This design was run with modified .lib files in place of the original ASAP7 PDK's. Gate delays, capacitances and power were changed (see the excerpt below), so these are not the results of the original ASAP7. The PDK's .lef, .gds and wire RC files are unchanged.

### config.mk
export PLATFORM = asap7
export DESIGN_NAME = mc_ctrl_fsm
export DESIGN_NICKNAME = d
export VERILOG_FILES = /design/src/rtl/mc_ctrl_pkg.sv /design/src/rtl/mc_ctrl_fsm_timeout.sv /design/src/rtl/mc_ctrl_fsm.sv
export SDC_FILE = /design/constraint.sdc
export NUM_CORES = 1
export LEC_CHECK = 0
export BUFFER_PORTS_ARGS = -buffer_cell BUFx2_ASAP7_75t_R
export CORE_MARGIN = 1.2
export CORE_UTILIZATION = 31
export CORNER = TC
export CTS_CLUSTER_DIAMETER = 25
export DETAILED_ROUTE_END_ITERATION = 12
export PLACE_DENSITY = 0.63
export SLEW_MARGIN = 0
export SYNTH_ARGS = -nofsm -noshare
export SYNTH_HDL_FRONTEND = slang
export SYNTH_SLANG_ARGS = --single-unit
export TC_NLDM_LIB_FILES = /design/modified/asap7sc7p5t_AO_RVT_TT_nldm_211120.lib /design/modified/asap7sc7p5t_INVBUF_RVT_TT_nldm_220122.lib /design/modified/asap7sc7p5t_OA_RVT_TT_nldm_211120.lib /design/modified/asap7sc7p5t_SIMPLE_RVT_TT_nldm_211120.lib /design/modified/asap7sc7p5t_SEQ_RVT_TT_nldm_220123.lib
### constraint.sdc
# times in ps, capacitances in fF
create_clock -name clk -period 535 [get_ports clk]
set_clock_uncertainty 10 [all_clocks]
set_input_delay 160.5 -clock clk [delete_from_list [all_inputs] [get_ports clk]]
set_output_delay 160.5 -clock clk [all_outputs]
set_load 1 [all_outputs]
### src/rtl/mc_ctrl_pkg.sv
// rtl/mc_ctrl_pkg.sv - state, opcode, funct and control-field encodings for mc_ctrl_fsm
package mc_ctrl_pkg;

  typedef enum logic [3:0] {
    ST_HALTED = 4'd0,
    ST_FETCH  = 4'd1,
    ST_DECODE = 4'd2,
    ST_EXEC   = 4'd3,
    ST_MEM    = 4'd4,
    ST_WB     = 4'd5,
    ST_FAULT  = 4'd6
  } state_t;

  // Primary opcodes (instr[31:26])
  localparam logic [5:0] OP_RTYPE = 6'h00;
  localparam logic [5:0] OP_J     = 6'h02;
  localparam logic [5:0] OP_BEQ   = 6'h04;
  localparam logic [5:0] OP_BNE   = 6'h05;
  localparam logic [5:0] OP_ADDIU = 6'h09;
  localparam logic [5:0] OP_ANDI  = 6'h0C;
  localparam logic [5:0] OP_ORI   = 6'h0D;
  localparam logic [5:0] OP_LW    = 6'h23;
  localparam logic [5:0] OP_SW    = 6'h2B;

  // R-type funct codes (instr[5:0])
  localparam logic [5:0] FN_JR   = 6'h08;
  localparam logic [5:0] FN_ADDU = 6'h21;
  localparam logic [5:0] FN_SUBU = 6'h23;
  localparam logic [5:0] FN_AND  = 6'h24;
  localparam logic [5:0] FN_OR   = 6'h25;
  localparam logic [5:0] FN_SLT  = 6'h2A;

  // alu_op field
  localparam logic [1:0] ALU_ADD   = 2'b00;
  localparam logic [1:0] ALU_SUB   = 2'b01;
  localparam logic [1:0] ALU_FUNCT = 2'b10;
  localparam logic [1:0] ALU_LOGI  = 2'b11;

  // alu_src_b field
  localparam logic [1:0] SRCB_REG    = 2'b00;
  localparam logic [1:0] SRCB_FOUR   = 2'b01;
  localparam logic [1:0] SRCB_IMM    = 2'b10;
  localparam logic [1:0] SRCB_IMM_SH = 2'b11;

  // pc_src field
  localparam logic [1:0] PCSRC_ALU    = 2'b00;
  localparam logic [1:0] PCSRC_ALUOUT = 2'b01;
  localparam logic [1:0] PCSRC_JUMP   = 2'b10;

  // R-type funct codes the datapath implements; everything else faults.
  function automatic logic rfunct_legal(input logic [5:0] funct);
    case (funct)
      FN_JR, FN_ADDU, FN_SUBU, FN_AND, FN_OR, FN_SLT: rfunct_legal = 1'b1;
      default:                                        rfunct_legal = 1'b0;
    endcase
  endfunction

endpackage

### src/rtl/mc_ctrl_fsm_timeout.sv
// rtl/mc_ctrl_fsm_timeout.sv - memory-wait timeout counter (module mc_timeout)
module mc_timeout #(
  parameter int TIMEOUT_W = 4
) (
  input  logic clk,
  input  logic rst_n,
  input  logic clr,
  input  logic inc,
  output logic expired
);

  // Value one below all-ones: the wait cycle seen here is the one that reaches the limit.
  localparam logic [TIMEOUT_W-1:0] CNT_LAST = {{(TIMEOUT_W-1){1'b1}}, 1'b0};

  logic [TIMEOUT_W-1:0] cnt_q;

  // Count stalled memory cycles; any state change restarts the count.
  always_ff @(posedge clk or negedge rst_n) begin
    if (!rst_n) begin
      cnt_q <= '0;
    end else if (clr) begin
      cnt_q <= '0;
    end else if (inc) begin
      cnt_q <= cnt_q + 1'b1;
    end
  end

  assign expired = inc && (cnt_q == CNT_LAST);

endmodule

### src/rtl/mc_ctrl_fsm.sv
// rtl/mc_ctrl_fsm.sv - multicycle CPU control FSM; MC_CTRL_BRANCH_EN adds BEQ/BNE/J and zero_inv
module mc_ctrl_fsm
  import mc_ctrl_pkg::*;
#(
  parameter int TIMEOUT_W = 4
) (
  input  logic        clk,
  input  logic        rst_n,
  input  logic        run,
  input  logic [31:0] instr,
  input  logic        mem_ready,
  output logic        mem_req,
  output logic        mem_we,
  output logic        ior_d,
  output logic        ir_write,
  output logic        alu_src_a,
  output logic [1:0]  alu_src_b,
  output logic        imm_zext,
  output logic [1:0]  alu_op,
  output logic        pc_write,
  output logic        pc_write_cond,
  output logic [1:0]  pc_src,
  output logic        reg_write,
  output logic        reg_dst,
  output logic        mem_to_reg,
  output logic        active,
  output logic        fault,
  output logic [3:0]  state_o
`ifdef MC_CTRL_BRANCH_EN
  ,
  output logic        zero_inv
`endif
);

  state_t state_q, state_d;
  logic   to_clr, to_inc, to_expired;

  logic [5:0] opcode, funct;
  logic       is_rtype, is_jr, is_lw, is_sw, is_addiu, is_logi, legal;
  logic       unused_instr;

  assign opcode       = instr[31:26];
  assign funct        = instr[5:0];
  assign unused_instr = ^instr[20:6];

  assign is_rtype = (opcode == OP_RTYPE);
  assign is_jr    = is_rtype && (funct == FN_JR);
  assign is_lw    = (opcode == OP_LW);
  assign is_sw    = (opcode == OP_SW);
  assign is_addiu = (opcode == OP_ADDIU);
  assign is_logi  = (opcode == OP_ANDI) || (opcode == OP_ORI);

`ifdef MC_CTRL_BRANCH_EN
  logic is_beq, is_bne, is_j;
  assign is_beq = (opcode == OP_BEQ);
  assign is_bne = (opcode == OP_BNE);
  assign is_j   = (opcode == OP_J);
  assign legal  = (is_rtype && rfunct_legal(funct)) || is_lw || is_sw || is_addiu ||
                  is_logi || is_beq || is_bne || is_j;
`else
  assign legal  = (is_rtype && rfunct_legal(funct)) || is_lw || is_sw || is_addiu || is_logi;
`endif

  // Only FETCH and MEM talk to memory, so mem_ready elsewhere never counts as a stall.
  assign to_inc = ((state_q == ST_FETCH) || (state_q == ST_MEM)) && !mem_ready;
  assign to_clr = (state_d != state_q);

  mc_timeout #(.TIMEOUT_W(TIMEOUT_W)) u_timeout (
    .clk     (clk),
    .rst_n   (rst_n),
    .clr     (to_clr),
    .inc     (to_inc),
    .expired (to_expired)
  );

  // State register; reset drops straight to HALTED even mid-access.
  always_ff @(posedge clk or negedge rst_n) begin
    if (!rst_n) begin
      state_q <= ST_HALTED;
    end else begin
      state_q <= state_d;
    end
  end

  // Next-state and control decode; every control defaults low.
  always_comb begin
    state_d       = state_q;
    mem_req       = 1'b0;
    mem_we        = 1'b0;
    ior_d         = 1'b0;
    ir_write      = 1'b0;
    alu_src_a     = 1'b0;
    alu_src_b     = SRCB_REG;
    imm_zext      = 1'b0;
    alu_op        = ALU_ADD;
    pc_write      = 1'b0;
    pc_write_cond = 1'b0;
    pc_src        = PCSRC_ALU;
    reg_write     = 1'b0;
    reg_dst       = 1'b0;
    mem_to_reg    = 1'b0;
    fault         = 1'b0;
`ifdef MC_CTRL_BRANCH_EN
    zero_inv      = 1'b0;
`endif
    case (state_q)
      ST_HALTED: if (run) state_d = ST_FETCH;
      ST_FETCH: begin
        mem_req   = 1'b1;
        alu_src_b = SRCB_FOUR;
        if (mem_ready) begin
          ir_write = 1'b1;
          pc_write = 1'b1;
          state_d  = ST_DECODE;
        end else if (to_expired) begin
          state_d = ST_FAULT;
        end
      end
      ST_DECODE: begin
        alu_src_b = SRCB_IMM_SH;
        state_d   = legal ? ST_EXEC : ST_FAULT;
      end
      ST_EXEC: begin
        if (is_jr) begin
          if (instr[25:21] == 5'd0) begin
            state_d = ST_HALTED;
          end else begin
            alu_src_a = 1'b1;
            pc_write  = 1'b1;
            pc_src    = PCSRC_ALUOUT;
            state_d   = ST_FETCH;
          end
        end else if (is_rtype) begin
          alu_src_a = 1'b1;
          alu_op    = ALU_FUNCT;
          state_d   = ST_WB;
        end else if (is_lw || is_sw) begin
          alu_src_a = 1'b1;
          alu_src_b = SRCB_IMM;
          state_d   = ST_MEM;
        end else if (is_addiu || is_logi) begin
          alu_src_a = 1'b1;
          alu_src_b = SRCB_IMM;
          alu_op    = is_logi ? ALU_LOGI : ALU_ADD;
          imm_zext  = is_logi;
          state_d   = ST_WB;
`ifdef MC_CTRL_BRANCH_EN
        end else if (is_beq || is_bne) begin
          alu_src_a     = 1'b1;
          alu_op        = ALU_SUB;
          pc_write_cond = 1'b1;
          pc_src        = PCSRC_ALUOUT;
          zero_inv      = is_bne;
          state_d       = ST_FETCH;
        end else if (is_j) begin
          pc_write = 1'b1;
          pc_src   = PCSRC_JUMP;
          state_d  = ST_FETCH;
`endif
        end else begin
          state_d = ST_FAULT;
        end
      end
      ST_MEM: begin
        mem_req = 1'b1;
        ior_d   = 1'b1;
        mem_we  = is_sw;
        if (mem_ready) begin
          state_d = is_sw ? ST_FETCH : ST_WB;
        end else if (to_expired) begin
          state_d = ST_FAULT;
        end
      end
      ST_WB: begin
        reg_write  = 1'b1;
        reg_dst    = is_rtype;
        mem_to_reg = is_lw;
        state_d    = ST_FETCH;
      end
      ST_FAULT: fault = 1'b1;
      default:  state_d = ST_FAULT;
    endcase
  end

  assign active  = (state_q != ST_HALTED) && (state_q != ST_FAULT);
  assign state_o = state_q;

endmodule

### asap7_excerpts/config.mk
# Some lines of asap7/config.mk
# The design's config.mk overrides what is set with ?=.
export DONT_USE_CELLS          = *x1p*_ASAP7* *xp*_ASAP7*
export DONT_USE_CELLS          += SDF* ICG*
export MIN_ROUTING_LAYER       ?= M2
export MIN_CLK_ROUTING_LAYER   ?= M4
export MAX_ROUTING_LAYER       ?= M7
### asap7_excerpts/tech.lef
# Some lines of asap7/lef/asap7_tech_1x_201209.lef
LAYER M2
  TYPE ROUTING ;
  DIRECTION HORIZONTAL ;
  WIDTH 0.018 ;
  PITCH 0.045 0.036 ;
END M2
LAYER M3
  TYPE ROUTING ;
  DIRECTION VERTICAL ;
  PITCH 0.036 ;
  WIDTH 0.018 ;
END M3
LAYER M4
  TYPE ROUTING ;
  DIRECTION HORIZONTAL ;
  PITCH 0.048 ;
  WIDTH 0.024 ;
END M4
LAYER M5
  TYPE ROUTING ;
  DIRECTION VERTICAL ;
  PITCH 0.048 ;
  WIDTH 0.024 ;
END M5
LAYER M6
  TYPE ROUTING ;
  DIRECTION HORIZONTAL ;
  PITCH 0.064 ;
  WIDTH 0.032 ;
END M6
LAYER M7
  TYPE ROUTING ;
  DIRECTION VERTICAL ;
  PITCH 0.064 ;
  WIDTH 0.032 ;
  TYPE ROUTING ;
  DIRECTION VERTICAL ;
END M7
# Some lines of asap7/lef/asap7sc7p5t_28_R_1x_220121a.lef
SITE asap7sc7p5t
  CLASS CORE ;
  SIZE 0.054 BY 0.270 ;
END asap7sc7p5t
### asap7_excerpts/setRC.tcl
# Some lines of asap7/setRC.tcl
# Resistance in kohm and capacitance in fF, per um of wire. Final timing uses extracted values instead.
set_layer_rc -layer M2 -resistance 4.62311E-02 -capacitance 1.84542E-01
set_layer_rc -layer M3 -resistance 3.63251E-02 -capacitance 1.53955E-01
set_layer_rc -layer M4 -resistance 2.03083E-02 -capacitance 1.89434E-01
set_layer_rc -layer M5 -resistance 1.93005E-02 -capacitance 1.71593E-01
set_layer_rc -layer M6 -resistance 1.18619E-02 -capacitance 1.76146E-01
set_layer_rc -layer M7 -resistance 1.25311E-02 -capacitance 1.47030E-01
set_wire_rc -signal -resistance 3.23151E-02 -capacitance 1.73323E-01
set_wire_rc -clock -resistance 5.13971E-02 -capacitance 1.44549E-01
### asap7_excerpts/modified/cells.lib
/* modified .lib (not the original values) */
/* Excerpt of the modified library that the flow read. It holds, for a selection of cell families,
   the type with the most instances after synthesis of the first run. Some cells of the worst setup
   path after layout of the first run are included. Some of that path's arcs have their delay table,
   with only the index points near the path's slews and loads. Further tables are examples, with
   their first few index points only. All files have the units and conditions of the first.
   Everything else is left out. */
/* /design/modified/asap7sc7p5t_AO_RVT_TT_nldm_211120.lib (modified) */
library (asap7sc7p5t_AO_RVT_TT_nldm_211120) {
  delay_model : table_lookup;
  capacitive_load_unit (1,ff);
  leakage_power_unit : "1pW";
  time_unit : "1ps";
  voltage_unit : "1V";
  nom_voltage : 0.7;
  lu_table_template (delay_template_7x7_x1) {
    variable_1 : input_net_transition;
    variable_2 : total_output_net_capacitance;
  }
  cell (AO21x1_ASAP7_75t_R) {
    area : 0.08748;
    leakage_power () {
      value : 266.933;
    }
    pin (Y) {
      direction : output;
      function : "(A1 * A2) + (B)";
      max_capacitance : 46.08;
      timing () {
        related_pin : "A1";
        timing_sense : positive_unate;
        timing_type : combinational;
        cell_rise (delay_template_7x7_x1) {
          index_1 ("5, 10, 20");
          index_2 ("0.72, 1.44");
          values ( \
            "9.25568, 11.0723", \
            "9.87068, 11.6865", \
            "11.0004, 12.8181" \
          );
        }
      }
    }
    pin (A1) {
      direction : input;
      capacitance : 0.539344;
    }
    pin (A2) {
      direction : input;
      capacitance : 0.552919;
    }
    pin (B) {
      direction : input;
      capacitance : 0.553615;
    }
  }
}
/* /design/modified/asap7sc7p5t_INVBUF_RVT_TT_nldm_220122.lib (modified) */
library (asap7sc7p5t_INVBUF_RVT_TT_nldm_211120) {
  lu_table_template (delay_template_7x7_x1) {
    variable_1 : input_net_transition;
    variable_2 : total_output_net_capacitance;
  }
  cell (BUFx2_ASAP7_75t_R) {
    area : 0.0729;
    leakage_power () {
      value : 169.168;
    }
    pin (Y) {
      direction : output;
      function : "A";
      max_capacitance : 92.16;
      timing () {
        related_pin : "A";
        timing_sense : positive_unate;
        timing_type : combinational;
        cell_rise (delay_template_7x7_x1) {
          index_1 ("5, 10");
          index_2 ("1.44, 2.88, 5.76");
          values ( \
            "9.94068, 11.8869, 15.3941", \
            "10.9842, 12.8895, 16.4609" \
          );
        }
        cell_fall (delay_template_7x7_x1) {
          index_1 ("5, 10");
          index_2 ("2.88, 5.76");
          values ( \
            "12.4803, 15.5327", \
            "13.4703, 16.5231" \
          );
        }
      }
    }
    pin (A) {
      direction : input;
      capacitance : 0.406052;
    }
  }
  cell (INVx1_ASAP7_75t_R) {
    area : 0.04374;
    leakage_power () {
      value : 89.5279;
    }
    pin (Y) {
      direction : output;
      function : "!A";
      max_capacitance : 46.08;
      timing () {
        related_pin : "A";
        timing_sense : negative_unate;
        timing_type : combinational;
        cell_rise (delay_template_7x7_x1) {
          index_1 ("5, 10, 20");
          index_2 ("0.72, 1.44");
          values ( \
            "5.80201, 8.26665", \
            "7.30746, 9.75736", \
            "9.73829, 12.8256" \
          );
        }
      }
    }
    pin (A) {
      direction : input;
      capacitance : 0.545537;
    }
  }
}
/* /design/modified/asap7sc7p5t_OA_RVT_TT_nldm_211120.lib (modified) */
library (asap7sc7p5t_OA_RVT_TT_nldm_211120) {
  lu_table_template (delay_template_7x7_x1) {
    variable_1 : input_net_transition;
    variable_2 : total_output_net_capacitance;
  }
  cell (OA21x2_ASAP7_75t_R) {
    area : 0.10206;
    leakage_power () {
      value : 385.874;
    }
    pin (Y) {
      direction : output;
      function : "(A1 * B) + (A2 * B)";
      max_capacitance : 92.16;
      timing () {
        related_pin : "A1";
        timing_sense : positive_unate;
        timing_type : combinational;
        cell_rise (delay_template_7x7_x1) {
          index_1 ("5, 10");
          index_2 ("1.44, 2.88");
          values ( \
            "12.4106, 14.5805", \
            "13.3054, 15.4739" \
          );
        }
      }
    }
    pin (A1) {
      direction : input;
      capacitance : 0.410466;
    }
    pin (A2) {
      direction : input;
      capacitance : 0.432819;
    }
    pin (B) {
      direction : input;
      capacitance : 0.423764;
    }
  }
}
/* /design/modified/asap7sc7p5t_SIMPLE_RVT_TT_nldm_211120.lib (modified) */
library (asap7sc7p5t_SIMPLE_RVT_TT_nldm_211120) {
  lu_table_template (delay_template_7x7_x1) {
    variable_1 : input_net_transition;
    variable_2 : total_output_net_capacitance;
  }
  power_lut_template (power_template_7x7_x1) {
    variable_1 : input_transition_time;
    variable_2 : total_output_net_capacitance;
  }
  cell (AND4x1_ASAP7_75t_R) {
    area : 0.10206;
    leakage_power () {
      value : 192.547;
    }
    pin (Y) {
      direction : output;
      function : "(A * B * C * D)";
      max_capacitance : 46.08;
      timing () {
        related_pin : "B";
        timing_sense : positive_unate;
        timing_type : combinational;
        cell_rise (delay_template_7x7_x1) {
          index_1 ("10, 20");
          index_2 ("0.72, 1.44, 2.88, 5.76");
          values ( \
            "28.1925, 32.2228, 38.9952, 50.9334", \
            "30.3085, 34.3292, 41.0918, 53.0025" \
          );
        }
      }
      internal_power () {
        related_pin : "D";
        rise_power (power_template_7x7_x1) {
          index_1 ("5, 10, 20");
          index_2 ("0.72, 1.44, 2.88");
          values ( \
            "0.0841593, 0.0871391, 0.0910325", \
            "0.0815004, 0.084397, 0.0882253", \
            "0.0779483, 0.0807154, 0.0844251" \
          );
        }
      }
    }
    pin (A) {
      direction : input;
      capacitance : 0.612459;
    }
    pin (B) {
      direction : input;
      capacitance : 0.569097;
    }
    pin (C) {
      direction : input;
      capacitance : 0.565783;
    }
    pin (D) {
      direction : input;
      capacitance : 0.584812;
    }
  }
  cell (AND5x2_ASAP7_75t_R) {
    area : 0.2916;
    pin (Y) {
      direction : output;
      function : "(A * B * C * D * E)";
      max_capacitance : 368.64;
      timing () {
        related_pin : "E";
        timing_sense : positive_unate;
        timing_type : combinational;
        cell_rise (delay_template_7x7_x1) {
          index_1 ("5, 10");
          index_2 ("5.76, 11.52");
          values ( \
            "48.1612, 60.8577", \
            "49.2926, 62.0235" \
          );
        }
      }
    }
    pin (A) {
      direction : input;
      capacitance : 1.02734;
    }
    pin (B) {
      direction : input;
      capacitance : 0.97744;
    }
    pin (C) {
      direction : input;
      capacitance : 1.00715;
    }
    pin (D) {
      direction : input;
      capacitance : 0.976047;
    }
    pin (E) {
      direction : input;
      capacitance : 0.962982;
    }
  }
  cell (NAND2x1_ASAP7_75t_R) {
    area : 0.08748;
    leakage_power () {
      value : 117.694;
    }
    pin (Y) {
      direction : output;
      function : "(!A) + (!B)";
      max_capacitance : 46.08;
      timing () {
        related_pin : "A";
        timing_sense : negative_unate;
        timing_type : combinational;
        cell_rise (delay_template_7x7_x1) {
          index_1 ("5, 10, 20");
          index_2 ("0.72, 1.44, 2.88");
          values ( \
            "6.64134, 8.53843, 12.2386", \
            "7.7392, 9.69856, 13.3864", \
            "10.0804, 12.0029, 15.7364" \
          );
        }
      }
    }
    pin (A) {
      direction : input;
      capacitance : 0.693128;
    }
    pin (B) {
      direction : input;
      capacitance : 0.693232;
    }
  }
  cell (NOR2x1_ASAP7_75t_R) {
    area : 0.08748;
    leakage_power () {
      value : 183.821;
    }
    pin (Y) {
      direction : output;
      function : "(!A * !B)";
      max_capacitance : 46.08;
    }
    pin (A) {
      direction : input;
      capacitance : 0.86117;
    }
    pin (B) {
      direction : input;
      capacitance : 0.874775;
    }
  }
  cell (NOR2x2_ASAP7_75t_R) {
    area : 0.1458;
    pin (Y) {
      direction : output;
      function : "(!A * !B)";
      max_capacitance : 92.16;
      timing () {
        related_pin : "A";
        timing_sense : negative_unate;
        timing_type : combinational;
        cell_rise (delay_template_7x7_x1) {
          index_1 ("10, 20, 40");
          index_2 ("1.44, 2.88");
          values ( \
            "7.98029, 10.1041", \
            "9.71579, 12.0879", \
            "12.0322, 14.8797" \
          );
        }
      }
    }
    pin (A) {
      direction : input;
      capacitance : 1.66048;
    }
    pin (B) {
      direction : input;
      capacitance : 1.76371;
    }
  }
  cell (OR2x2_ASAP7_75t_R) {
    area : 0.08748;
    pin (Y) {
      direction : output;
      function : "(A) + (B)";
      max_capacitance : 92.16;
      timing () {
        related_pin : "A";
        timing_sense : positive_unate;
        timing_type : combinational;
        cell_rise (delay_template_7x7_x1) {
          index_1 ("20, 40, 80");
          index_2 ("1.44, 2.88");
          values ( \
            "19.5765, 22.348", \
            "24.4691, 27.272", \
            "31.2047, 34.104" \
          );
        }
      }
    }
    pin (A) {
      direction : input;
      capacitance : 0.516851;
    }
    pin (B) {
      direction : input;
      capacitance : 0.531179;
    }
  }
  cell (OR3x1_ASAP7_75t_R) {
    area : 0.08748;
    leakage_power () {
      value : 107.677;
    }
    pin (Y) {
      direction : output;
      function : "(A) + (B) + (C)";
      max_capacitance : 46.08;
      internal_power () {
        related_pin : "C";
        rise_power (power_template_7x7_x1) {
          index_1 ("5, 10, 20");
          index_2 ("0.72, 1.44");
          values ( \
            "0.0801767, 0.0835312", \
            "0.0772205, 0.0805127", \
            "0.0741437, 0.0767179" \
          );
        }
      }
    }
    pin (A) {
      direction : input;
      capacitance : 0.603339;
    }
    pin (B) {
      direction : input;
      capacitance : 0.564123;
    }
    pin (C) {
      direction : input;
      capacitance : 0.564415;
    }
  }
  cell (TIEHIx1_ASAP7_75t_R) {
    area : 0.04374;
    leakage_power () {
      value : 1.3854;
    }
    pin (H) {
      direction : output;
      function : "1";
    }
  }
  cell (XNOR2x2_ASAP7_75t_R) {
    area : 0.16038;
    leakage_power () {
      value : 342.979;
    }
    pin (Y) {
      direction : output;
      function : "(A * B) + (!A * !B)";
      max_capacitance : 92.16;
      timing () {
        related_pin : "A";
        timing_sense : positive_unate;
        timing_type : combinational;
        when : "B";
        cell_rise (delay_template_7x7_x1) {
          index_1 ("5, 10, 20");
          index_2 ("1.44, 2.88");
          values ( \
            "18.0987, 21.1532", \
            "19.053, 22.107", \
            "20.911, 23.9549" \
          );
        }
      }
    }
    pin (A) {
      direction : input;
      capacitance : 0.758671;
    }
    pin (B) {
      direction : input;
      capacitance : 0.733471;
    }
  }
}
/* /design/modified/asap7sc7p5t_SEQ_RVT_TT_nldm_220123.lib (modified) */
library (asap7sc7p5t_SEQ_RVT_TT_nldm_220123) {
  lu_table_template (delay_template_7x7) {
    variable_1 : input_net_transition;
    variable_2 : total_output_net_capacitance;
  }
  power_lut_template (passive_power_template_7x1) {
    variable_1 : input_transition_time;
  }
  cell (DFFASRHQNx1_ASAP7_75t_R) {
    area : 0.37908;
    leakage_power () {
      value : 328.953;
    }
    pin (QN) {
      direction : output;
      function : "IQN";
      max_capacitance : 46.08;
      timing () {
        related_pin : "CLK";
        timing_sense : non_unate;
        timing_type : rising_edge;
        cell_rise (delay_template_7x7) {
          index_1 ("5, 10, 20");
          index_2 ("0.72, 1.44, 2.88");
          values ( \
            "41.5417, 45.7428, 52.6513", \
            "42.9387, 47.1384, 54.0516", \
            "45.6565, 49.8703, 56.7761" \
          );
        }
      }
    }
    pin (CLK) {
      direction : input;
      capacitance : 0.393464;
      internal_power () {
        when : "(!D * !RESETN * !SETN * !QN)";
        rise_power (passive_power_template_7x1) {
          index_1 ("5, 10, 20");
          values ( \
            "0.229632, 0.227133, 0.222936" \
          );
        }
      }
    }
    pin (D) {
      direction : input;
      capacitance : 0.477427;
    }
    pin (RESETN) {
      direction : input;
      capacitance : 0.628821;
    }
    pin (SETN) {
      direction : input;
      capacitance : 0.917532;
    }
    ff (IQN,IQNN) {
      clear : "!SETN";
      clocked_on : "CLK";
      next_state : "!D";
      preset : "!RESETN";
    }
  }
}
The following results are with the modified .lib, not the original.
---- Yosys cells after proc, flatten, opt, wreduce, memory -nomap -nowiden ----
Cells that the tools add are included.
storage, ports and cells
  register bits ........................... 8
  output and inout port bits .............. 23
  word-level logic and storage cells ...... 95
cells by class
  muxes and demuxes ....................... 51
  reductions and logical operators ........ 21
  equality and inequality tests ........... 20
  add/sub/neg operators ................... 1
operators by type and width
  cell                                                                      number
  6-bit == test (second input constant)                                     7
  4-bit 2-to-1 mux                                                          7
  4-bit case mux with 7 select lines                                        1
  1-bit 2-to-1 mux                                                          26
  2-bit 2-to-1 mux                                                          13
  6-bit by 4-bit == test with 1-bit output (second input constant)          4
  4-bit by 3-bit == test with 1-bit output (second input constant)          3
  4-bit by 2-bit == test with 1-bit output (second input constant)          2
  1-bit logical OR                                                          8
  6-bit logical NOT                                                         1
  3-bit 2-to-1 mux                                                          2
  2-bit case mux with 3 select lines                                        1
  6-bit OR reduction                                                        1
  1-bit logical AND                                                         5
  5-bit logical NOT                                                         1
  4-bit by 1-bit adder with 4-bit output (second input constant)            1
  4-bit by 1-bit == test with 1-bit output (second input constant)          1
  4-bit == test (second input constant)                                     1
  4-bit logical NOT                                                         1
  4-bit by 3-bit inequality test with 1-bit output (second input constant)  1
  4-bit inequality test                                                     1
  4-bit nonzero test                                                        1
  1-bit case mux with 2 select lines                                        1
  2-bit nonzero test                                                        1
  other kinds (2)                                                           2

---- Depth between registers and ports, before layout ----
Gate-level depths: netlist of the first run.
  depth after elaboration ................. 12
  gate-level depth with buffers ........... 8

---- Cells and area by module ----
From an unflattened synthesis of the first run, not the netlist that was laid out.
unflattened totals
  cells, all modules ...................... 131
  area total of the unflattened synthesis .. 14.259 µm²
by module, submodules not included
  module       cells an instance  times used  area each (µm²)  seq. area each (µm²)
  mc_ctrl_fsm  106                1           10.600           1.137
  mc_timeout   25                 1           3.660            1.516

---- Worst setup path before layout of the first run ----
Ideal clock, no wire load.
  path type ............................... input port to output port
  start point ............................. input port instr[2]
  end point ............................... output port pc_write
  stages .................................. 5
  path buffers ............................ 1
  path slack .............................. 104.6 ps
  arrival time ............................ 259.9 ps
  path through ............................ INVx1 > AND5x2 > AND4x1 > BUFx6f > OR2x2
on the way
  cells in the longest elaborated chain, start to end .. 4
RTL lines
  element                                   RTL line            source
  start, declared                           mc_ctrl_fsm.sv:10   input logic [31:0] instr,
  6-bit by 4-bit == test with 1-bit output  mc_ctrl_fsm.sv:47   assign is_jr = is_rtype && (funct == FN_JR);
  1-bit logical AND                         mc_ctrl_fsm.sv:47
  1-bit 2-to-1 mux                          mc_ctrl_fsm.sv:124  if (is_jr) begin
  1-bit case mux with 2 select lines        mc_ctrl_fsm.sv:106  case (state_q)
  end, declared                             mc_ctrl_fsm.sv:20   output logic pc_write,
No other way between the ends.

---- Final worst setup path of the first run ----
  start point ............................. input port instr[5]
  end point ............................... output port pc_write
Same word-level chain as after synthesis.

---- The excerpt's cells in the synthesized netlist of the first run ----
cells by type
  library cell                   number  area (µm²)
  OR3x1                          13      1.137
  INVx1                          10      0.437
  AND4x1                         8       0.816
  OA21x2                         8       0.816
  DFFASRHQNx1                    7       2.654
  BUFx2                          7       0.510
  NOR2x1                         6       0.525
  OR2x2                          6       0.525
  NAND2x1                        5       0.437
  AO21x1                         4       0.350
  XNOR2x2                        3       0.481
  AND5x2                         1       0.292
  NOR2x2                         1       0.146
  TIEHIx1                        1       0.044
  types not in the excerpt (22)  48      6.036
  total                          128     15.207

---- Cell delays on the worst setup path of the routed design of the first run ----
Extracted parasitics: loads include the wires, and delays are computed at the effective capacitance, not at the whole load.
start of the path
  path type ............................... input port to output port
  arrival at the input port ............... 160.5 ps
arcs
  library cell  arc     edge in and out  input wire delay (ps)  input transition (ps)  load capacitance (fF)  arc delay (ps)  arrival at the output (ps)
  BUFx2         A -> Y  fall -> fall     0.0                    0.1                    4.01                   12.5            173.0
  NOR2x2        A -> Y  fall -> rise     0.4                    11.1                   1.83                   8.7             182.2
  AND5x2        E -> Y  rise -> rise     0.1                    9.6                    0.63                   37.9            220.2
  AND4x1        B -> Y  rise -> rise     0.0                    12.9                   2.32                   36.8            257.1
  OR2x2         A -> Y  rise -> rise     0.3                    28.1                   0.53                   19.8            277.2
  BUFx2         A -> Y  rise -> rise     0.0                    6.3                    1.20                   9.8             287.1
end of the path
  arrival time ............................ 287.2 ps
  required time ........................... 364.5 ps
  path slack .............................. 77.3 ps

The following results are with the modified .lib, not the original.
==> results of run 1 <==
## registers in the layout, indices dropped and copies added (netlist names)
register,cells
state_o,3
u_timeout.cnt_q,4
## layout by cell type, fill, tap and decap left out, drive strengths merged, types with 2 or more instances in the layout
cell	instances
DFFASRHQN	7
XNOR2	3
TIELO	3
INV	14
AND4	12
NAND2	5
AOI211	2
XOR2	3
OR2	6
OA21	8
AND5	2
NOR2	7
OR3	13
TIEHI	7
OAI21	3
AND3	6
OR5	2
AND2	6
BUF	44
AO21	4
OA211	6
AOI21	2
## power by group through the flow
stage | Clock (uW) | Sequential [uW] | Combinational [uW]
finish | 12.7 | 8.77 | 9.97
floorplan | 0 | 8.71 | 5.45
global route | 13.3 | 8.78 | 10.6
CTS | 12.8 | 8.77 | 9.92
detailed placement | 0 | 8.89 | 9.90
global placement | 0 | 8.89 | 9.64
## worst max-delay path, stage by stage
cell and delay [ps]:
BUFx2 12, NOR2x2 9, AND5x2 38, AND4x1 37, OR2x2 20, BUFx2 10
## kinds of logic (layout without fill, tap and decap cells)
| family | Yosys count | in the layout | synth area share (%) |
|---|---|---|---|
| simple gates | 60 | 60 | 39.6 |
| compound gates | 29 | 29 | 23.7 |
| flops | 7 | 7 | 17.4 |
| other cells | 2 | 10 | 0.575 |
| xor+xnor | 6 | 6 | 6.33 |
| buf+inv | 24 | 58 | 12.4 |
## metrics by stage
stage / cell area (um^2) / total power [uW] / setup slack (ps)
floorplan: 15.6 / 14.2 / 105
global placement: 18.9 / 18.5 / 78.5
detailed placement: 18.9 / 18.8 / 78.6
CTS: 19.2 / 31.5 / 78.2
global route: 19.2 / 32.7 / 72.8
finish: 19.2 / 31.4 / 77.3
## routing by layer
layer | vias to the layer above | wire, um | track usage (%)
M1 | 529 | - | -
M2 | 703 | 132 | 10.4
M3 | 86 | 169 | 10.1
M4 | 28 | 29 | 1.11
M5 | 0 | 23 | 2.79
M6 | 0 | 0 | 0
M7 | - | 0 | 0
## path summary, 6_finish.rpt
kind                       slack (ps)  cells after the start               start            endpoint
max                                77                      6            instr[5]            pc_write
min                                62                      4  u_timeout.cnt_q[3]          state_o[2]
max reg2reg                       241                      6          state_o[0]  u_timeout.cnt_q[2]
min reg2reg                        62                      4  u_timeout.cnt_q[3]          state_o[2]
max in group asynchronous         381                      1               rst_n  u_timeout.cnt_q[2]
min in group asynchronous         123                      1               rst_n          state_o[2]
## cell type report
cell class                 count  area share (%)
multi-input combinational     95            55.3
inverter                      14            4.26
tap                           50            7.61
sequential                     7            13.9
timing repair buffer          40            15.2
clock buffer                   4            1.52
tie                           10            2.28
==> results.toml, run 1 <==
[setup_path]
crit_path_start_kind = "input pin"
worst_ep_required_time_ps = 365
arrival_ps = 287
path_max_fanout = 4
endpoint_kind = "output port"
critPathKind = "input pin to output port"

[synthesis]
syn_avg_cell_area_um2 = 0.119
synth_area_um2 = 15.2
ys_seq_area_share_pct = 17.4
yosysWarningCount = 1
synth_ff_type = "DFFASRHQNx1"
synth_area_leaders = "DFFASRHQNx1, OR3x1, AND4x1"
yosysMostFrequentCell = "OR3x1"
ys_types = 36
synthCells = 128
async_reset_ff_share_pct = 100
ys_ff_latch = 7
yosys-top-cells-count = "OR3x1, INVx1, AND4x1, OA21x2"
yosys.area.top_type = "DFFASRHQNx1"
synth.top_cell.area_share_pct = 17.4

[cells_and_area]
drive_gt1_share_pct = 52.4
antenna_cells = 0
multi_input_area_um2 = 10.6
final_cells = 220
final_util_pct = 41.1
regArea_um2 = 2.65
syn2layout_area_growth_pct = 26.0
fillers = 246
nets = 207

[die]
pin_count = 59
die-width_um = 9.40
die-area_um2 = 88.4
fp.dieH_um = 9.40
start_util_pct = 32.6
core.rowCount = 25
core-area_um2 = 46.7

[pwr]
p_sw_uw = 10.6
internal_power_uw = 20.8
p_leak_uw = 0.0292
combPwrFrac_pct = 31.8
vdd_ir_drop_max_v = 0.000379
power_frac_seq_pct = 27.9
power_per_cell_area_nw_per_um2 = 1640
clockPowerShare_pct = 40.3
swShare_pct = 33.6

[timing]
period_share_pct = 85.6
fin_crit_ps = 458
relSlewSlack_pct = 70.9
final_hold_viol_count = 0
maxSlewViolCount = 0
setup_viol = 0
tns_ps = 0
grt_setup_unrepaired = "no"
fmax_ghz = 2.18
hold_slack_ps = 61.9
tightest_slew_ps = 93.0

[placement]
placed_cells = 216
portBuffers = 40
routabilityCongestion = 0.492
dp_hpwl_um = 304

[global_route]
overflow = 0
gr-usage-all-layers_pct = 5.04
grt_pass1_vias = 1326
grt_pass1_wl_um = 586
grt_max_degree = 13

[clocking]
root_buffer = "BUFx2"
ctsResizeCount = 0
cts_buffer_depth = 2
clk_latency_ps = 20
clk_pin_slew_ps = 8
numCtsBuffers = 3
cts_sinks = 7
cts_htree_levels = 1
cts_setup_buffers = 0
cts_tree = "built"
ctsHoldBuffers = 0

[run]
maxCapViolCount = 0

[detailed_routing]
dr.first_iter.drc_count = 24
drt-wirelength-per-cell_um = 1.61
first_pass_iters = 2
drc = 0
vias = 1346
postRouteAntennaNets = 0
vias_per_cell = 6.12
drt_wl_total_um = 354

[hold_path]
hp-class = "flip-flop to flip-flop"

[outcome]
status = "finished, final reports clean"
Power figures use the tool's default switching activity.
==> run 2: changes to the inputs <==
--- a/config.mk
+++ b/config.mk
@@ -12,6 +12,7 @@
 export CTS_CLUSTER_DIAMETER = 25
 export DETAILED_ROUTE_END_ITERATION = 12
 export PLACE_DENSITY = 0.63
+export REMOVE_ABC_BUFFERS = 1
 export SLEW_MARGIN = 0
 export SYNTH_ARGS = -nofsm -noshare
 export SYNTH_HDL_FRONTEND = slang
The following results are with the modified .lib, not the original.
==> run 2 against run 1 <==
  * Via count stayed put
  * Flip-flop and latch count stayed put
  * First-iteration DRC count down 33%
  * Die area unchanged
  * Cell count stayed put
  * Final area stayed put
  * Worst setup slack lost 0.64 ps
  * Register-to-register slack is essentially flat
  * Power hardly changed
  * Largest cell class unchanged
==> results.toml, run 2 (synthesized netlist as in run 1, its figures left out) <==
[outcome]
status = "finished, final reports clean"

[timing]
relSlewSlack_pct = 70.2
maxSlewViolCount = 0
period_share_pct = 85.7
fin_crit_ps = 458
setup_viol = 0
final_hold_viol_count = 0
tightest_slew_ps = 95.4
tns_ps = 0
grt_setup_unrepaired = "no"
fmax_ghz = 2.18

[clocking]
cts_buffer_depth = 2
ctsResizeCount = 0
numCtsBuffers = 3
cts_sinks = 7
cts_tree = "built"
cts_setup_buffers = 0
clk_latency_ps = 20
ctsHoldBuffers = 0
clk_pin_slew_ps = 8
cts_htree_levels = 1
root_buffer = "BUFx2"

[setup_path]
cp-startpoint = "instr[5]"
slowest_delay_ps = 38
endpoint_kind = "output port"
critPathBufInv = 2
r2r_end = "u_timeout.cnt_q[2]"
cpMostUsedCell = "BUFx2"
critPathKind = "input pin to output port"
arrival_ps = 288
path_max_fanout = 4
r2r-start = "state_o[0]"
crit_path_top_delay_cell = "AND5x2"
crit_path_start_kind = "input pin"
rrSetupSlack_ps = 240
critPathTopFamily = "simple AND/OR/NAND/NOR gates"
worst_ep_required_time_ps = 365
rr_worst_depth = 6
crit_chain = "BUFx2 > NOR2x2 > AND5x2 > AND4x1 > OR2x2 > BUFx2"

[run]
maxCapViolCount = 0

[detailed_routing]
vias = 1346
vias_per_cell = 6.12
dr.first_iter.drc_count = 16
first_pass_iters = 2
drc = 0
postRouteAntennaNets = 0
drt_wl_total_um = 344
drt-wirelength-per-cell_um = 1.56

[placement]
routabilityCongestion = 0.498
portBuffers = 40
dp_hpwl_um = 294
placed_cells = 216

[hold_path]
min_from = "u_timeout.cnt_q[3]"
min_path_cells = 4
hp-class = "flip-flop to flip-flop"
holdPathEnd = "state_o[2]"

[cells_and_area]
multi_input_area_um2 = 10.6
syn2layout_area_growth_pct = 26.0
final_cells = 220
antenna_cells = 0
largest_reg_flops = 4
layout_commonest_cell = "BUFx2"
regMostFlops = "u_timeout.cnt_q"
regArea_um2 = 2.65
most-common-layout-cells = "BUFx2, OR3x1, INVx1"
drive_gt1_share_pct = 52.4
nets = 207
fillers = 260

[global_route]
gr-usage-all-layers_pct = 4.77
grt_max_degree = 13
overflow = 0
grt_pass1_vias = 1347
grt_pass1_wl_um = 553

[die]
core.rowCount = 25
die-width_um = 9.40
pin_count = 59
start_util_pct = 32.6
core-area_um2 = 46.7
fp.dieH_um = 9.40
die-area_um2 = 88.4

[pwr]
power_per_cell_area_nw_per_um2 = 1640
p_leak_uw = 0.0292
vdd_ir_drop_max_v = 0.000444
[run 2: cell counts in the layout (fill, tap and decap cells not counted)]
No cell type changed its count.
[run 2: metrics by stage]
| stage | hold WS, ps | total power (uW) | setup WS [ps] | util, % | cell area, um^2 |
|---|---|---|---|---|---|
| global placement | 61.5 | 18.5 | 76.2 | 40.4 | 18.9 |
| floorplan | 57.3 | 13.7 | 102 | - | 14.5 |
| CTS | 61.2 | 31.4 | 76.1 | 41.1 | 19.2 |
| finish | 60.8 | 31.4 | 76.6 | 41.1 | 19.2 |
| detailed placement | 62.1 | 18.7 | 76.1 | 40.4 | 18.9 |
| global route | 65.3 | 32.9 | 71.9 | 41.1 | 19.2 |
[run 2: metal layers]
metal	track usage (%)	wire length, um	share of wire [%]	vias up
M7	0	0	0	-
M6	0	0	0	0
M5	2.84	26	7.6	0
M4	0.833	24	7.0	25
M3	9.78	161	47	79
M2	9.70	131	38	713
M1	-	-	-	529
[run 2: layout make-up]
type / instances / share of cell area (%)
Tie cell: 10 / 2.28
Clock buffer: 4 / 1.52
Multi-Input combinational cell: 95 / 55.3
Tap cell: 50 / 7.61
Timing Repair Buffer: 40 / 15.2
Inverter: 14 / 4.26
Sequential cell: 7 / 13.9
[run 2: where the power goes]
part	internal, uW	total (uW)	switching (uW)
clock network	7.88	12.8	4.90
logic	4.38	9.83	5.42
registers	8.55	8.77	0.225
[run 2: worst max path at each step]
stage	endpoint	slack, ps	cells past startpoint
floorplan	pc_write	102	4
global placement	pc_write	76	6
global route	pc_write	72	6
finish	pc_write	77	6
CTS	pc_write	76	6
detailed placement	pc_write	76	6
[run 2: worst reg2reg max path: stages (launching register included)]
cell	delay [ps]
DFFASRHQNx1	85
XNOR2x2	44
OR3x1	35
OR3x1	30
XOR2x2	28
OA211x2	15
AND4x2	32
==> run 3: changes to the inputs <==
--- a/config.mk
+++ b/config.mk
@@ -6,6 +6,7 @@
 export NUM_CORES = 1
 export LEC_CHECK = 0
 export BUFFER_PORTS_ARGS = -buffer_cell BUFx2_ASAP7_75t_R
+export CORE_ASPECT_RATIO = 0.9
 export CORE_MARGIN = 1.2
 export CORE_UTILIZATION = 31
 export CORNER = TC
The following results are with the modified .lib, not the original.
==> run 3 against run 2 <==
  * Clock-buffer cell count is the same
  * Non-clock buffer count stayed put
  * Die area about the same
  * Wire length decreased by 4.7%
  * Clock power is 3% lower
  * Critical path depth is the same
  * Flip-flop and latch count unchanged
  * Sequential share of layout area hardly changed
  * Register-to-register slack hardly changed
  * Cell count down 0.91%
==> results.toml, run 3 (synthesized netlist as in run 1, its figures left out) <==
[outcome]
status = "finished, final reports clean"

[setup_path]
r2r_end = "u_timeout.cnt_q[2]"
worst_ep_required_time_ps = 365
crit_path_end = "pc_write"
cp-startpoint = "instr[5]"
critPathKind = "input pin to output port"
crit_path_start_kind = "input pin"
rrSetupSlack_ps = 241
endpoint_kind = "output port"
r2r-start = "state_o[0]"
arrival_ps = 287
path_max_fanout = 4
rr_worst_depth = 6

[placement]
routabilityCongestion = 0.510
dp_hpwl_um = 279
pre_cts_slack_ps = 76.0
portBuffers = 40

[cells_and_area]
syn2layout_area_growth_pct = 25.6
antenna_cells = 0
regArea_um2 = 2.65
regMostFlops = "u_timeout.cnt_q"
most-common-layout-cells = "BUFx2, OR3x1, INVx1"
fillers = 250
layout_commonest_cell = "BUFx2"
drive_gt1_share_pct = 52.4
largest_reg_flops = 4
multi_input_area_um2 = 10.6
nets = 207

[clocking]
cts_setup_buffers = 0
root_buffer = "BUFx2"
cts_buffer_depth = 2
cts_tree = "built"
cts_htree_levels = 1
cts_sinks = 7
clk_latency_ps = 20
ctsResizeCount = 0
clk_pin_slew_ps = 8
numCtsBuffers = 3
ctsHoldBuffers = 0

[timing]
grt_setup_unrepaired = "no"
fmax_ghz = 2.18
hold_slack_ps = 61.5
fin_crit_ps = 458
worst_slack_ps = 77.2
maxSlewViolCount = 0
final_hold_viol_count = 0
period_share_pct = 85.6
tightest_slew_ps = 94.9
setup_viol = 0
tns_ps = 0
relSlewSlack_pct = 70.4

[detailed_routing]
first_pass_iters = 3
vias_per_cell = 6.06
dr.first_iter.drc_count = 20
wl_m4_um = 18
drt-wirelength-per-cell_um = 1.50
drt_wl_total_um = 328
drc = 0
postRouteAntennaNets = 0
wl_m3_um = 138
m2_length_um = 145
vias = 1321

[global_route]
overflow = 0
grt_max_degree = 13
gr-usage-all-layers_pct = 4.53
grt_pass1_vias = 1255
grt_pass1_wl_um = 533

[hold_path]
hp-class = "flip-flop to flip-flop"
min_from = "u_timeout.cnt_q[3]"

[pwr]
vdd_ir_drop_max_v = 0.000460
power_per_cell_area_nw_per_um2 = 1620
finalPower_uw = 31.0
p_leak_uw = 0.0292

[die]
pin_count = 59
start_util_pct = 32.2
core-area_um2 = 47.2
core.rowCount = 24
die-width_um = 9.78
die-area_um2 = 88.5
fp.dieH_um = 9.04

[run]
maxCapViolCount = 0
[run 3: power breakdown]
group | switching (uW) | total (uW) | internal (uW)
logic | 5.34 | 9.75 | 4.38
clock network | 4.56 | 12.4 | 7.87
registers | 0.221 | 8.77 | 8.55
[run 3: layout make-up]
| class | count | share of cell area, % |
|---|---|---|
| clock buffer | 4 | 1.53 |
| timing repair buffer | 40 | 15.3 |
| tie | 10 | 2.29 |
| multi-input combinational | 95 | 55.4 |
| tap | 48 | 7.33 |
| inverter | 14 | 4.27 |
| sequential | 7 | 13.9 |
[run 3: worst max-delay path: stages]
cell	delay (ps)
BUFx2	12
NOR2x2	9
AND5x2	38
AND4x1	37
OR2x2	20
BUFx2	10
[run 3: per-stage QoR]
stage | std cells | area, um^2 | util [%]
after floorplan | 126 | 14.5 | -
after global placement | 214 | 18.8 | 39.8
after detailed placement | 214 | 18.8 | 39.8
after CTS | 218 | 19.1 | 40.4
after global routing | 218 | 19.1 | 40.4
final | 218 | 19.1 | 40.4
[run 3: how the worst min path moves through the flow]
stage	slack, ps	cells past startpoint	endpoint
2_1_floorplan	57	1	state_o[1]
4_1_cts	62	4	state_o[2]
6_report	61	4	state_o[2]
5_1_grt	67	1	state_o[1]
3_3_place_gp	61	4	state_o[2]
3_5_place_dp	62	4	state_o[2]
[run 3: per-layer routing]
metal	GRT usage, %	part of all wire (%)	vias up
M1	-	-	529
M2	10.5	44	686
M3	8.08	42	77
M4	0.678	5.5	29
M5	2.87	7.9	0
M6	0	0	0
M7	0	0	-
